$ cat config.mk
export PLATFORM = asap7
export DESIGN_NAME = key_repeat_debouncer
export DESIGN_NICKNAME = d
export VERILOG_FILES = /design/src/rtl/key_repeat_debouncer.sv
export SDC_FILE = /design/constraint.sdc
export NUM_CORES = 1
export LEC_CHECK = 0
export BUFFER_PORTS_ARGS = -buffer_cell BUFx2_ASAP7_75t_R
export CAP_MARGIN = 20
export CORE_UTILIZATION = 31
export CORNER = BC
export DETAILED_ROUTE_END_ITERATION = 10
export GPL_TIMING_DRIVEN = 0
export PLACE_DENSITY = 0.45
export SYNTH_ARGS = -nofsm -noshare
export SYNTH_HDL_FRONTEND = slang
export SYNTH_SLANG_ARGS = --single-unit
$ cat constraint.sdc
# times in ps, capacitances in fF
create_clock -name clk -period 510 [get_ports clk]
set_input_delay 25.5 -clock clk [delete_from_list [all_inputs] [get_ports clk]]
set_output_delay 25.5 -clock clk [all_outputs]
set_load 2 [all_outputs]
$ cat src/rtl/key_repeat_debouncer.sv
// Push-button conditioner: synchronises and debounces an active-low key, then
// emits single-cycle press, release and auto-repeat pulses.
module key_repeat_debouncer #(
    parameter int DEBOUNCE_CYCLES = 4,
    parameter int REPEAT_DELAY    = 2500000,
    parameter int REPEAT_PERIOD   = 500000
) (
    input  logic clk,
    input  logic rst,
    input  logic key_n,
    input  logic repeat_en,
    output logic pressed,
    output logic press_pulse,
    output logic release_pulse,
    output logic repeat_pulse
);

    localparam int DEB_W   = $clog2(DEBOUNCE_CYCLES + 1);
    localparam int REP_MAX = (REPEAT_DELAY > REPEAT_PERIOD) ? REPEAT_DELAY : REPEAT_PERIOD;
    localparam int REP_W   = (REP_MAX > 1) ? $clog2(REP_MAX) : 1;

    localparam logic [DEB_W-1:0] DEB_LAST    = DEB_W'(DEBOUNCE_CYCLES - 1);
    localparam logic [REP_W-1:0] DELAY_LAST  = REP_W'(REPEAT_DELAY - 1);
    localparam logic [REP_W-1:0] PERIOD_LAST = REP_W'(REPEAT_PERIOD - 1);

    typedef enum logic [1:0] {
        IDLE,
        HOLD_WAIT,
        REPEATING
    } state_t;

    state_t            state;
    logic              sync_a;
    logic              key_s;
    logic [DEB_W-1:0]  deb_cnt;
    logic [REP_W-1:0]  rep_cnt;
    logic              deb_mismatch;
    logic              deb_flip;

    // key_s is active-low, so equality with the active-high level means they disagree
    assign deb_mismatch = (key_s == pressed);
    assign deb_flip     = deb_mismatch && (deb_cnt == DEB_LAST);

    always_ff @(posedge clk) begin
        if (rst) begin
            sync_a <= 1'b1;
            key_s  <= 1'b1;
        end else begin
            sync_a <= key_n;
            key_s  <= sync_a;
        end
    end

    always_ff @(posedge clk) begin
        if (rst || !deb_mismatch || deb_flip) begin
            deb_cnt <= '0;
        end else begin
            deb_cnt <= deb_cnt + 1'b1;
        end
    end

    // The debounced level lives in 'pressed' so the FSM reacts on the same edge it flips
    always_ff @(posedge clk) begin
        if (rst) begin
            state         <= IDLE;
            rep_cnt       <= '0;
            pressed       <= 1'b0;
            press_pulse   <= 1'b0;
            release_pulse <= 1'b0;
            repeat_pulse  <= 1'b0;
        end else begin
            press_pulse   <= 1'b0;
            release_pulse <= 1'b0;
            repeat_pulse  <= 1'b0;
            if (deb_flip && pressed) begin
                pressed       <= 1'b0;
                release_pulse <= 1'b1;
                rep_cnt       <= '0;
                state         <= IDLE;
            end else begin
                case (state)
                    IDLE: begin
                        if (deb_flip) begin
                            pressed     <= 1'b1;
                            press_pulse <= 1'b1;
                            rep_cnt     <= '0;
                            state       <= HOLD_WAIT;
                        end
                    end
                    HOLD_WAIT: begin
                        if (!repeat_en) begin
                            rep_cnt <= '0;
                        end else if (rep_cnt == DELAY_LAST) begin
                            repeat_pulse <= 1'b1;
                            rep_cnt      <= '0;
                            state        <= REPEATING;
                        end else begin
                            rep_cnt <= rep_cnt + 1'b1;
                        end
                    end
                    REPEATING: begin
                        // Disabling mid-repeat forces the full initial delay again
                        if (!repeat_en) begin
                            rep_cnt <= '0;
                            state   <= HOLD_WAIT;
                        end else if (rep_cnt == PERIOD_LAST) begin
                            repeat_pulse <= 1'b1;
                            rep_cnt      <= '0;
                        end else begin
                            rep_cnt <= rep_cnt + 1'b1;
                        end
                    end
                    default: begin
                        state <= IDLE;
                    end
                endcase
            end
        end
    end

endmodule

$ cat asap7_excerpts/config.mk
# Excerpt of asap7/config.mk
# The design's config.mk overrides what is set with ?=.
export DONT_USE_CELLS          = *x1p*_ASAP7* *xp*_ASAP7*
export DONT_USE_CELLS          += SDF* ICG*
export MIN_ROUTING_LAYER       ?= M2
export MIN_CLK_ROUTING_LAYER   ?= M4
export MAX_ROUTING_LAYER       ?= M7
$ cat asap7_excerpts/tech.lef
# Excerpt of asap7/lef/asap7_tech_1x_201209.lef
LAYER M2
  TYPE ROUTING ;
  DIRECTION HORIZONTAL ;
  WIDTH 0.018 ;
  PITCH 0.045 0.036 ;
END M2
LAYER M3
  TYPE ROUTING ;
  DIRECTION VERTICAL ;
  PITCH 0.036 ;
  WIDTH 0.018 ;
END M3
LAYER M4
  TYPE ROUTING ;
  DIRECTION HORIZONTAL ;
  PITCH 0.048 ;
  WIDTH 0.024 ;
END M4
LAYER M5
  TYPE ROUTING ;
  DIRECTION VERTICAL ;
  PITCH 0.048 ;
  WIDTH 0.024 ;
END M5
LAYER M6
  TYPE ROUTING ;
  DIRECTION HORIZONTAL ;
  PITCH 0.064 ;
  WIDTH 0.032 ;
END M6
LAYER M7
  TYPE ROUTING ;
  DIRECTION VERTICAL ;
  PITCH 0.064 ;
  WIDTH 0.032 ;
  TYPE ROUTING ;
  DIRECTION VERTICAL ;
END M7
# Excerpt of asap7/lef/asap7sc7p5t_28_R_1x_220121a.lef
SITE asap7sc7p5t
  CLASS CORE ;
  SIZE 0.054 BY 0.270 ;
END asap7sc7p5t
$ cat asap7_excerpts/setRC.tcl
# Excerpt of asap7/setRC.tcl
# Resistance in kohm and capacitance in fF, per um of wire. Final timing uses extracted values instead.
set_layer_rc -layer M2 -resistance 4.62311E-02 -capacitance 1.84542E-01
set_layer_rc -layer M3 -resistance 3.63251E-02 -capacitance 1.53955E-01
set_layer_rc -layer M4 -resistance 2.03083E-02 -capacitance 1.89434E-01
set_layer_rc -layer M5 -resistance 1.93005E-02 -capacitance 1.71593E-01
set_layer_rc -layer M6 -resistance 1.18619E-02 -capacitance 1.76146E-01
set_layer_rc -layer M7 -resistance 1.25311E-02 -capacitance 1.47030E-01
set_wire_rc -signal -resistance 3.23151E-02 -capacitance 1.73323E-01
set_wire_rc -clock -resistance 5.13971E-02 -capacitance 1.44549E-01
$ cat asap7_excerpts/cells.lib
/* Parts of the Liberty data used for synthesis and timing (excerpt, values as in the source). It
   holds, for a selection of cell families, the type with the most total area after synthesis of run
   1. Some cells of the worst setup path after synthesis of run 1 are included. Delay tables are
   given for some arcs of that path, cut to the rows and columns near its slews and loads. All files
   have the units and conditions of the first. Everything else is left out. */
/* asap7/lib/NLDM/asap7sc7p5t_INVBUF_RVT_FF_nldm_220122.lib.gz */
library (asap7sc7p5t_INVBUF_RVT_FF_nldm_211120) {
  delay_model : table_lookup;
  capacitive_load_unit (1,ff);
  leakage_power_unit : "1pW";
  time_unit : "1ps";
  voltage_unit : "1V";
  nom_temperature : 0;
  nom_voltage : 0.77;
  operating_conditions (PVT_0P77V_0C) {
    process : 1;
    temperature : 0;
    voltage : 0.77;
  }
  lu_table_template (delay_template_7x7_x1) {
    variable_1 : input_net_transition;
    variable_2 : total_output_net_capacitance;
  }
  cell (BUFx6f_ASAP7_75t_R) {
    area : 0.1458;
    pin (Y) {
      direction : output;
      function : "A";
      timing () {
        related_pin : "A";
        timing_sense : positive_unate;
        timing_type : combinational;
        cell_fall (delay_template_7x7_x1) {
          index_1 ("10, 20");
          index_2 ("5.76, 11.52, 23.04");
          values ( \
            "14.9841, 17.745, 22.5971", \
            "18.0847, 20.795, 25.6444" \
          );
        }
      }
    }
    pin (A) {
      direction : input;
      capacitance : 1.33316;
      rise_capacitance : 1.33316;
      fall_capacitance : 1.32962;
    }
  }
}
/* asap7/lib/NLDM/asap7sc7p5t_OA_RVT_FF_nldm_211120.lib.gz */
library (asap7sc7p5t_OA_RVT_FF_nldm_211120) {
  lu_table_template (delay_template_7x7_x1) {
    variable_1 : input_net_transition;
    variable_2 : total_output_net_capacitance;
  }
  cell (OA31x2_ASAP7_75t_R) {
    area : 0.2187;
    pin (Y) {
      direction : output;
      function : "(A1 * B1) + (A2 * B1) + (A3 * B1)";
      timing () {
        related_pin : "A2";
        timing_sense : positive_unate;
        timing_type : combinational;
        cell_fall (delay_template_7x7_x1) {
          index_1 ("10, 20, 40");
          index_2 ("1.44, 2.88, 5.76");
          values ( \
            "18.0389, 20.5606, 24.7433", \
            "20.169, 22.7025, 26.8755", \
            "23.3305, 25.9597, 30.285" \
          );
        }
      }
    }
    pin (A1) {
      direction : input;
      capacitance : 0.976859;
      rise_capacitance : 0.958731;
      fall_capacitance : 0.976859;
    }
    pin (A2) {
      direction : input;
      capacitance : 0.981166;
      rise_capacitance : 0.965254;
      fall_capacitance : 0.981166;
    }
    pin (A3) {
      direction : input;
      capacitance : 1.15869;
      rise_capacitance : 1.15869;
      fall_capacitance : 1.1571;
    }
    pin (B1) {
      direction : input;
      capacitance : 0.556164;
      rise_capacitance : 0.556164;
      fall_capacitance : 0.54864;
    }
  }
}
/* asap7/lib/NLDM/asap7sc7p5t_SIMPLE_RVT_FF_nldm_211120.lib.gz */
library (asap7sc7p5t_SIMPLE_RVT_FF_nldm_250407) {
  lu_table_template (delay_template_7x7) {
    variable_1 : input_net_transition;
    variable_2 : total_output_net_capacitance;
  }
  cell (AND3x1_ASAP7_75t_R) {
    area : 0.08748;
    cell_leakage_power : 64.4823;
    leakage_power () {
      value : 64.4823;
    }
    pin (Y) {
      direction : output;
      function : "(A * B * C)";
      timing () {
        related_pin : "C";
        timing_sense : positive_unate;
        timing_type : combinational;
        cell_rise (delay_template_7x7) {
          index_1 ("5, 10");
          index_2 ("0.72, 1.44, 2.88");
          values ( \
            "17.1344, 19.7394, 24.1915", \
            "17.804, 20.4043, 24.8589" \
          );
        }
      }
    }
    pin (A) {
      direction : input;
      capacitance : 0.653322;
      rise_capacitance : 0.652422;
      fall_capacitance : 0.653322;
    }
    pin (B) {
      direction : input;
      capacitance : 0.612447;
      rise_capacitance : 0.612447;
      fall_capacitance : 0.601276;
    }
    pin (C) {
      direction : input;
      capacitance : 0.645417;
      rise_capacitance : 0.645417;
      fall_capacitance : 0.633478;
    }
  }
  cell (OR4x1_ASAP7_75t_R) {
    area : 0.10206;
    pin (Y) {
      direction : output;
      function : "(A) + (B) + (C) + (D)";
      timing () {
        related_pin : "B";
        timing_sense : positive_unate;
        timing_type : combinational;
        cell_fall (delay_template_7x7) {
          index_1 ("10, 20, 40");
          index_2 ("0.72, 1.44, 2.88");
          values ( \
            "24.6858, 27.5613, 32.2623", \
            "26.8262, 29.6945, 34.3977", \
            "30.6761, 33.656, 38.4304" \
          );
        }
      }
    }
    pin (A) {
      direction : input;
      capacitance : 0.65693;
      rise_capacitance : 0.65693;
      fall_capacitance : 0.65538;
    }
    pin (B) {
      direction : input;
      capacitance : 0.613645;
      rise_capacitance : 0.602144;
      fall_capacitance : 0.613645;
    }
    pin (C) {
      direction : input;
      capacitance : 0.612334;
      rise_capacitance : 0.599666;
      fall_capacitance : 0.612334;
    }
    pin (D) {
      direction : input;
      capacitance : 0.630443;
      rise_capacitance : 0.61667;
      fall_capacitance : 0.630443;
    }
  }
  cell (OR4x2_ASAP7_75t_R) {
    area : 0.11664;
    pin (Y) {
      direction : output;
      function : "(A) + (B) + (C) + (D)";
      timing () {
        related_pin : "B";
        timing_sense : positive_unate;
        timing_type : combinational;
        cell_fall (delay_template_7x7) {
          index_1 ("10, 20");
          index_2 ("2.88, 5.76");
          values ( \
            "34.1029, 39.3493", \
            "36.2135, 41.4584" \
          );
        }
      }
    }
    pin (A) {
      direction : input;
      capacitance : 0.656953;
      rise_capacitance : 0.656953;
      fall_capacitance : 0.655805;
    }
    pin (B) {
      direction : input;
      capacitance : 0.61397;
      rise_capacitance : 0.602273;
      fall_capacitance : 0.61397;
    }
    pin (C) {
      direction : input;
      capacitance : 0.611683;
      rise_capacitance : 0.599487;
      fall_capacitance : 0.611683;
    }
    pin (D) {
      direction : input;
      capacitance : 0.629715;
      rise_capacitance : 0.616013;
      fall_capacitance : 0.629715;
    }
  }
  cell (XOR2x2_ASAP7_75t_R) {
    area : 0.16038;
    cell_leakage_power : 157.72;
    leakage_power () {
      value : 157.72;
    }
    pin (Y) {
      direction : output;
      function : "(A * !B) + (!A * B)";
      timing () {
        related_pin : "A";
        timing_sense : non_unate;
        timing_type : combinational;
        cell_fall (delay_template_7x7) {
          index_1 ("20, 40");
          index_2 ("1.44, 2.88, 5.76");
          values ( \
            "23.4707, 26.0325, 30.2648", \
            "28.8609, 31.5017, 35.8033" \
          );
        }
      }
    }
    pin (A) {
      direction : input;
      capacitance : 0.995826;
      rise_capacitance : 0.918719;
      fall_capacitance : 0.995826;
    }
    pin (B) {
      direction : input;
      capacitance : 1.08174;
      rise_capacitance : 1.08174;
      fall_capacitance : 1.0752;
    }
  }
}
/* asap7/lib/NLDM/asap7sc7p5t_SEQ_RVT_FF_nldm_220123.lib */
library (asap7sc7p5t_SEQ_RVT_FF_nldm_220123) {
  lu_table_template (delay_template_7x7) {
    variable_1 : input_net_transition;
    variable_2 : total_output_net_capacitance;
  }
  cell (DFFHQNx1_ASAP7_75t_R) {
    area : 0.2916;
    leakage_power () {
      value : 150.698;
    }
    pin (QN) {
      direction : output;
      function : "IQN";
      timing () {
        related_pin : "CLK";
        timing_sense : non_unate;
        timing_type : rising_edge;
        cell_rise (delay_template_7x7) {
          index_1 ("5, 10");
          index_2 ("2.88, 5.76, 11.52");
          values ( \
            "42.5329, 51.6495, 67.6078", \
            "44.0722, 53.2093, 69.1807" \
          );
        }
      }
    }
    pin (CLK) {
      direction : input;
      capacitance : 0.52201;
      rise_capacitance : 0.517449;
      fall_capacitance : 0.52201;
    }
    pin (D) {
      direction : input;
      capacitance : 0.62135;
      rise_capacitance : 0.62135;
      fall_capacitance : 0.619256;
    }
    ff (IQN,IQNN) {
      clocked_on : "CLK";
      next_state : "!D";
    }
  }
}
The excerpt's cells in the synthesized netlist of run 1
- instances and area (library cell ; count ; total area (sq um)):
    DFFHQNx1 ; 33 ; 9.623
    XOR2x2 ; 14 ; 2.245
    AND3x1 ; 18 ; 1.575
    OR4x1 ; 7 ; 0.714
    OA31x2 ; 1 ; 0.219
    BUFx6f ; 1 ; 0.146
    OR4x2 ; 1 ; 0.117
    types not in the excerpt (20) ; 103 ; 9.346
    total ; 178 ; 23.984

Worst setup path after synthesis of run 1, arc by arc
Ideal clock, no wire load.
- kind: reg2reg
- clock arrival at the launching flip-flop: 0.0 ps
- arc by arc (library cell ; arc ; edge in and out ; input transition (ps) ; load (fF) ; arc delay (ps) ; output arrival (ps)):
    DFFHQNx1 ; CLK->QN ; rise->rise ; 0.0 ; 3.48 ; 42.9 ; 42.9
    XOR2x2 ; A->Y ; rise->fall ; 29.2 ; 2.70 ; 28.2 ; 71.1
    OA31x2 ; A2->Y ; fall->fall ; 12.0 ; 1.94 ; 19.3 ; 90.5
    BUFx6f ; A->Y ; fall->fall ; 11.0 ; 8.19 ; 16.4 ; 106.9
    OR4x2 ; B->Y ; fall->fall ; 10.4 ; 5.17 ; 38.4 ; 145.3
    OR4x1 ; B->Y ; fall->fall ; 21.9 ; 1.08 ; 28.6 ; 173.9
    XOR2x2 ; B->Y ; fall->rise ; 12.0 ; 0.65 ; 24.5 ; 198.4
    AND3x1 ; C->Y ; rise->rise ; 6.8 ; 0.62 ; 17.0 ; 215.4
- data arrival time: 215.4 ps
- data required time: 494.7 ps
- slack: 279.2 ps

==> metrics, run 1 <==
status=completed; Worst-path clk slew=25 ps; WL/cell=1.62 um; Leak=15.9 nW; final net count=198; Buffers on Ports=7; Syn Nets=182; power density cells=5820 mW/mm2; final clock skew=3.46 ps; async set-reset flop share out of synthesis=0; CP max FO=10; hold slack=2.85 ps; Slew headroom=0.861; HP Class=in -> reg; Cells on Worst Hold Path=3; Crit Path Class=reg -> reg; final slew viol count=0; final RePlAce weighted congestion=0.540; Placed Instance Area=26.4 um2; sequential area share after synthesis=0.401; Die Y-Extent=10.8 um; Total Power=158 uW; FP Rows=32; critical path data arrival time=274 ps; Yosys warnings=1; max incr delay on CP=55 ps; drt pass-1 iters=3; setup_tns=0 ps; Hold Crit Start=rst; Die Footprint=117 um2; Residual DRC=0; CTS Hold Bufs=2; cell with the most instances after synthesis=DFFHQNx1; Mapped Cells=178; post-CTS resize count=0; CTS Sinks=33; RSZ-0062 raised after global routing=no; Core Box Area=75.6 um2; Crit. End Element=register; global route overflow=0; Hold Crit Endpoint=key_s; routed wire length=420 um; Final Setup Violations=0; largest net degree at the start of global routing=11; setup bufs post-CTS=0; Final ANT Viol Nets=0; reg-to-reg startpoint=state[1]; vias per inst=6.17; CTS Root Buffer Type=BUFx2; Worst path slowest cell=DFFHQNx1; Worst Path Required=541 ps; r2r setup slk=267 ps; DP Wirelength=314 um; synthesized cell area=24.0 um2; CTS tree=done; R2R cell count=7; Critical path buffers and inverters=1; share of post-route cells with drive strength above 1=0.287; period utilisation layout=0.477; Area Growth Syn to Fin=13.1%; max-cap violation count=0; Horiz. Die Dim=10.8 um; clock buffer depth=2; Yosys reg bits=33; Synth area leaders=DFFHQNx1 40%, XOR2x2 9.4%, AND3x1 6.6%; FMAX=4110 MHz; Synth cell types=27; first-pass GRT wire length=692 um; Startpoint Class=register; H-tree depth=2; Starting DRT DRC Count=33; CP cell instances=XNOR2x1, OA31x2, BUFx6f, OR4x2, OR4x1, XOR2x2, AND3x1; Via Count=1,599; maximum vdd drop=0.00107 V; syn avg cell area=0.135 um2; Total GRT Usage=0.0484; final instance area=27.1 um2; vias in the first global route=1,511; commonest cells in the netlist=33 x DFFHQNx1, 19 x INVx1, 18 x AND3x1; area share of the largest cell type after synthesis=0.401; final worst path period need=243 ps; Final Hold Violating Endpoints=0; Main synth FF type=DFFHQNx1; fin util=0.359; top cell type by total area after synthesis=DFFHQNx1; I/O pin count=8; Crit path max-delay family=simple AND/OR/NAND/NOR gates; number of buffers created by CTS=5; starting density of the core=0.317; Clk Latency, worst-skew pair=39 ps; ant diodes=0; R2R Path End=rep_cnt[20]; Worst Tran Pin Value=44.5 ps
[metal layers]
metal  share of wire  global-route usage  vias to the layer above  routed length [um]
M1                 -                   -                      653                   -
M2              0.43               0.107                      873                 181
M3              0.49              0.0964                       60                 205
M4             0.052              0.0164                       13                  22
M5             0.026              0.0156                        0                  11
M6                 0                   0                        0                   0
M7                 0                   0                        -                   0
[where the power goes]
| group | leakage (nW) | internal (mW) | switching [mW] |
|---|---|---|---|
| clock network | 0.397 | 0.0215 | 0.0349 |
| registers | 5.39 | 0.0970 | 0.000247 |
| logic | 10.1 | 0.00172 | 0.00262 |
[placed cells by master (no fill, tap or decap)]
cell	Yosys	routed
AND4x1	12	12
OR3x1	15	15
OR4x2	1	1
OA31x2	1	1
AND3x1	18	18
AND5x1	3	3
XNOR2x1	2	2
BUFx4f	0	1
AO22x1	1	1
AOI21x1	3	3
XOR2x2	14	14
NOR3x1	1	1
AND2x2	6	6
OR4x1	7	7
INVx3	0	1
BUFx6f	1	1
OAI21x1	6	6
BUFx2	7	22
AO21x1	2	2
INVx1	19	19
DFFHQNx1	33	33
NOR2x1	9	9
NAND2x1	3	3
AND3x2	1	1
AOI211x1	1	1
OR5x1	4	4
OA211x2	3	3
XNOR2x2	2	2
OR2x2	3	3
[worst max-delay path by stage]
stage          startpoint           to  cells after the start
6_report         state[1]  rep_cnt[20]                      7
5_1_grt          state[1]  rep_cnt[20]                      7
4_1_cts          state[1]  rep_cnt[20]                      7
3_5_place_dp     state[0]  rep_cnt[20]                      7
3_3_place_gp     state[1]  rep_cnt[20]                      7
2_1_floorplan     pressed  rep_cnt[20]                      7
[sequential cells by signal (all words and copies together) (netlist names)]
register,cells
deb_cnt,3
key_s,1
press_pulse,1
pressed,1
release_pulse,1
rep_cnt,22
repeat_pulse,1
state,2
sync_a,1
[through the flow]
step / instances / setup slack [ps]
final: 259 / 267
after global routing: 259 / 261
after CTS: 259 / 268
after detailed placement: 249 / 267
after global placement: 249 / 267
after floorplan: 178 / 279
[worst min-delay path, delay by kind of cell]
family / cells / cell delay, ps
AND/OR/NAND/NOR: 1 / 6
buffers and inverters: 2 / 22
[cells by family (layout without fill, tap and decap cells)]
| logic type | count (synthesis) | count (layout) | synth area share |
|---|---|---|---|
| AO/OA/AOI/OAI | 17 | 17 | 0.0875 |
| buffers and inverters | 27 | 44 | 0.0620 |
| flip-flops | 33 | 33 | 0.401 |
| AND/OR/NAND/NOR | 83 | 83 | 0.328 |
| XOR/XNOR | 18 | 18 | 0.122 |
[cell type report]
class                   count  area [um2]
plain buffers               8       0.656
clock buffers               7       0.554
clock inverters             1      0.0729
fillers                   392        48.4
inverters                  19       0.831
multi-input cells         118        12.9
flip-flops and latches     33        9.62
well taps                  64        1.87
repair buffers              9       0.656
Power figures use the tool's default switching activity.
==> run 2, diff against run 1 <==
- ABC_AREA: default -> 1
- clock period: 510 -> 250 ps (I/O delays scaled with it)
==> metrics, run 2 <==
status=completed; period utilisation layout=0.897; ant diodes=0; CTS Sinks=33; max-cap violation count=0; Crit Path Class=reg -> reg; R2R Path End=rep_cnt[1]; Worst-path clk slew=24 ps; final worst path period need=224 ps; Worst Slack Setup Final=25.7 ps; async set-reset flop share out of synthesis=0; Main synth FF type=DFFHQNx1; Clk Latency, worst-skew pair=39 ps; critical path data arrival time=257 ps; sequential area share after synthesis=0.325; commonest cells after routing, fill and taps aside=40 x NOR2x1, 35 x NAND2x1, 33 x DFFHQNx1; Core Box Area=91.9 um2; syn avg cell area=0.128 um2; setup_tns=0 ps; Via Count=1,687; H-tree depth=2; number of buffers created by CTS=5; cell with the most instances after synthesis=NOR2x1; commonest non-fill, non-tap cell in the layout=NOR2x1; Worst Path Required=283 ps; Die Y-Extent=11.8 um; Sw Ratio=0.246; routed wire length=455 um; share of post-route cells with drive strength above 1=0.302; r2r setup slk=26 ps; Comb power frac=0.045; Total GRT Usage=0.0440; worst slack, placed=11.8 ps; CP max FO=10; Startpoint Class=register; P_int=248 uW; Horiz. Die Dim=11.8 um; CP endpoint=rep_cnt[1]; synthesized cell area=29.6 um2; clock buffer depth=2; Slew headroom=0.842; vias per inst=5.14; Worst Tran Pin Value=50.7 ps; Crit. End Element=register; FMAX=4460 MHz; RSZ-0062 raised after global routing=no; top cell type by total area after synthesis=DFFHQNx1; max FFs per register=22; drt pass-1 iters=2; Final Hold Violating Endpoints=0; Area Growth Syn to Fin=14.2%; sequential group share of total power=0.604; Worst Setup SP=rep_cnt[0]; hold slack=9.72 ps; Starting DRT DRC Count=21; global route overflow=0; final net count=261; Synth area leaders=DFFHQNx1 32%, NOR2x1 12%, NAND2x1 10%; first-pass GRT wire length=763 um; Final ANT Viol Nets=0; largest net degree at the start of global routing=11; biggest regs=rep_cnt x22, deb_cnt x3, state x2; R2R cell count=10; Syn Nets=235; commonest cells in the netlist=40 x NOR2x1, 35 x NAND2x1, 33 x DFFHQNx1; Synth cell types=28; power density cells=9700 mW/mm2; DP Wirelength=350 um; Final Setup Violations=0; post-CTS resize count=0; CTS Root Buffer Type=BUFx2; Total Power=328 uW; Residual DRC=0; Largest Register=rep_cnt; CTS tree=done; Buffers on Ports=7; starting density of the core=0.323; Die Footprint=139 um2; HP Class=in -> reg; I/O pin count=8; reg-to-reg startpoint=rep_cnt[0]; final clock skew=3.50 ps; FP Rows=35; Clk pwr share=0.351; maximum vdd drop=0.00234 V; Net Switching=80.8 uW; Mapped Cells=231; Yosys warnings=1; Leak=20.6 nW; vias in the first global route=1,676; final RePlAce weighted congestion=0.498; area share of the largest cell type after synthesis=0.325; final slew viol count=0; WL/cell=1.39 um; Yosys reg bits=33
run 2: worst min path at each step:
stage / start / to / slack, ps / cells past startpoint
2_1_floorplan: rst / key_s / 14 / 2
3_3_place_gp: key_n / sync_a / 29 / 2
3_5_place_dp: key_n / sync_a / 29 / 2
4_1_cts: rst / deb_cnt[2] / 8 / 4
5_1_grt: rst / deb_cnt[2] / 9 / 4
6_report: rst / deb_cnt[1] / 10 / 4
run 2: logic make-up (layout without fill, tap and decap cells):
logic type,Yosys count,count (layout),synth area share
compound gates,21,21,0.0767
xor+xnor,18,18,0.0994
buf+inv,34,61,0.0679
flops,33,33,0.325
simple gates,125,125,0.431
run 2: final cells by class:
class	count	area (um2)
clock inverter	1	0.0729
clock buffer	7	0.554
timing repair buffer	19	1.55
multi-input combinational	164	18.0
fill	474	58.0
sequential	33	9.62
inverter	30	1.43
tap	70	2.04
buffer	4	0.583
run 2: power by group through the flow:
stage	logic, mW	registers (mW)	clock network (mW)
after floorplan	0.0105	0.207	0
after global placement	0.0132	0.207	0
after detailed placement	0.0133	0.207	0
after CTS	0.0149	0.198	0.120
after global routing	0.0155	0.199	0.126
final	0.0147	0.198	0.115
run 2: critical path, cell delays in order, from the launching register on:
cell and delay, ps:
DFFHQNx1 52, NOR2x2 20, NAND2x2 19, NOR2x1 13, NAND2x1 14, OAI21x1 13, AOI21x1 18, OAI21x1 11
BUFx6f 19, BUFx12f 21, NOR2x2 8
run 2: layer usage:
layer  wire (um)  part of all wire  global-route usage  up-vias
M1             -                 -                   -      752
M2           206              0.45              0.0968      910
M3           223              0.49              0.0903       18
M4            14             0.031              0.0143        7
M5             9             0.020              0.0124        0
M6             0                 0                   0        0
M7             0                 0                   0        -
run 2: what timing repair did:
action,CTS,global route
hold buffers,5,0
endpoints found under the setup margin,0,5
hold endpoints to repair,5,0
setup buffers,0,7
run 2: stage by stage:
stage | cells | area, um2 | util
5_1_grt | 328 | 33.9 | 0.369
3_3_place_gp | 308 | 32.2 | 0.350
3_5_place_dp | 308 | 32.2 | 0.350
6_report | 328 | 33.9 | 0.369
2_1_floorplan | 231 | 29.6 | -
4_1_cts | 321 | 33.2 | 0.361
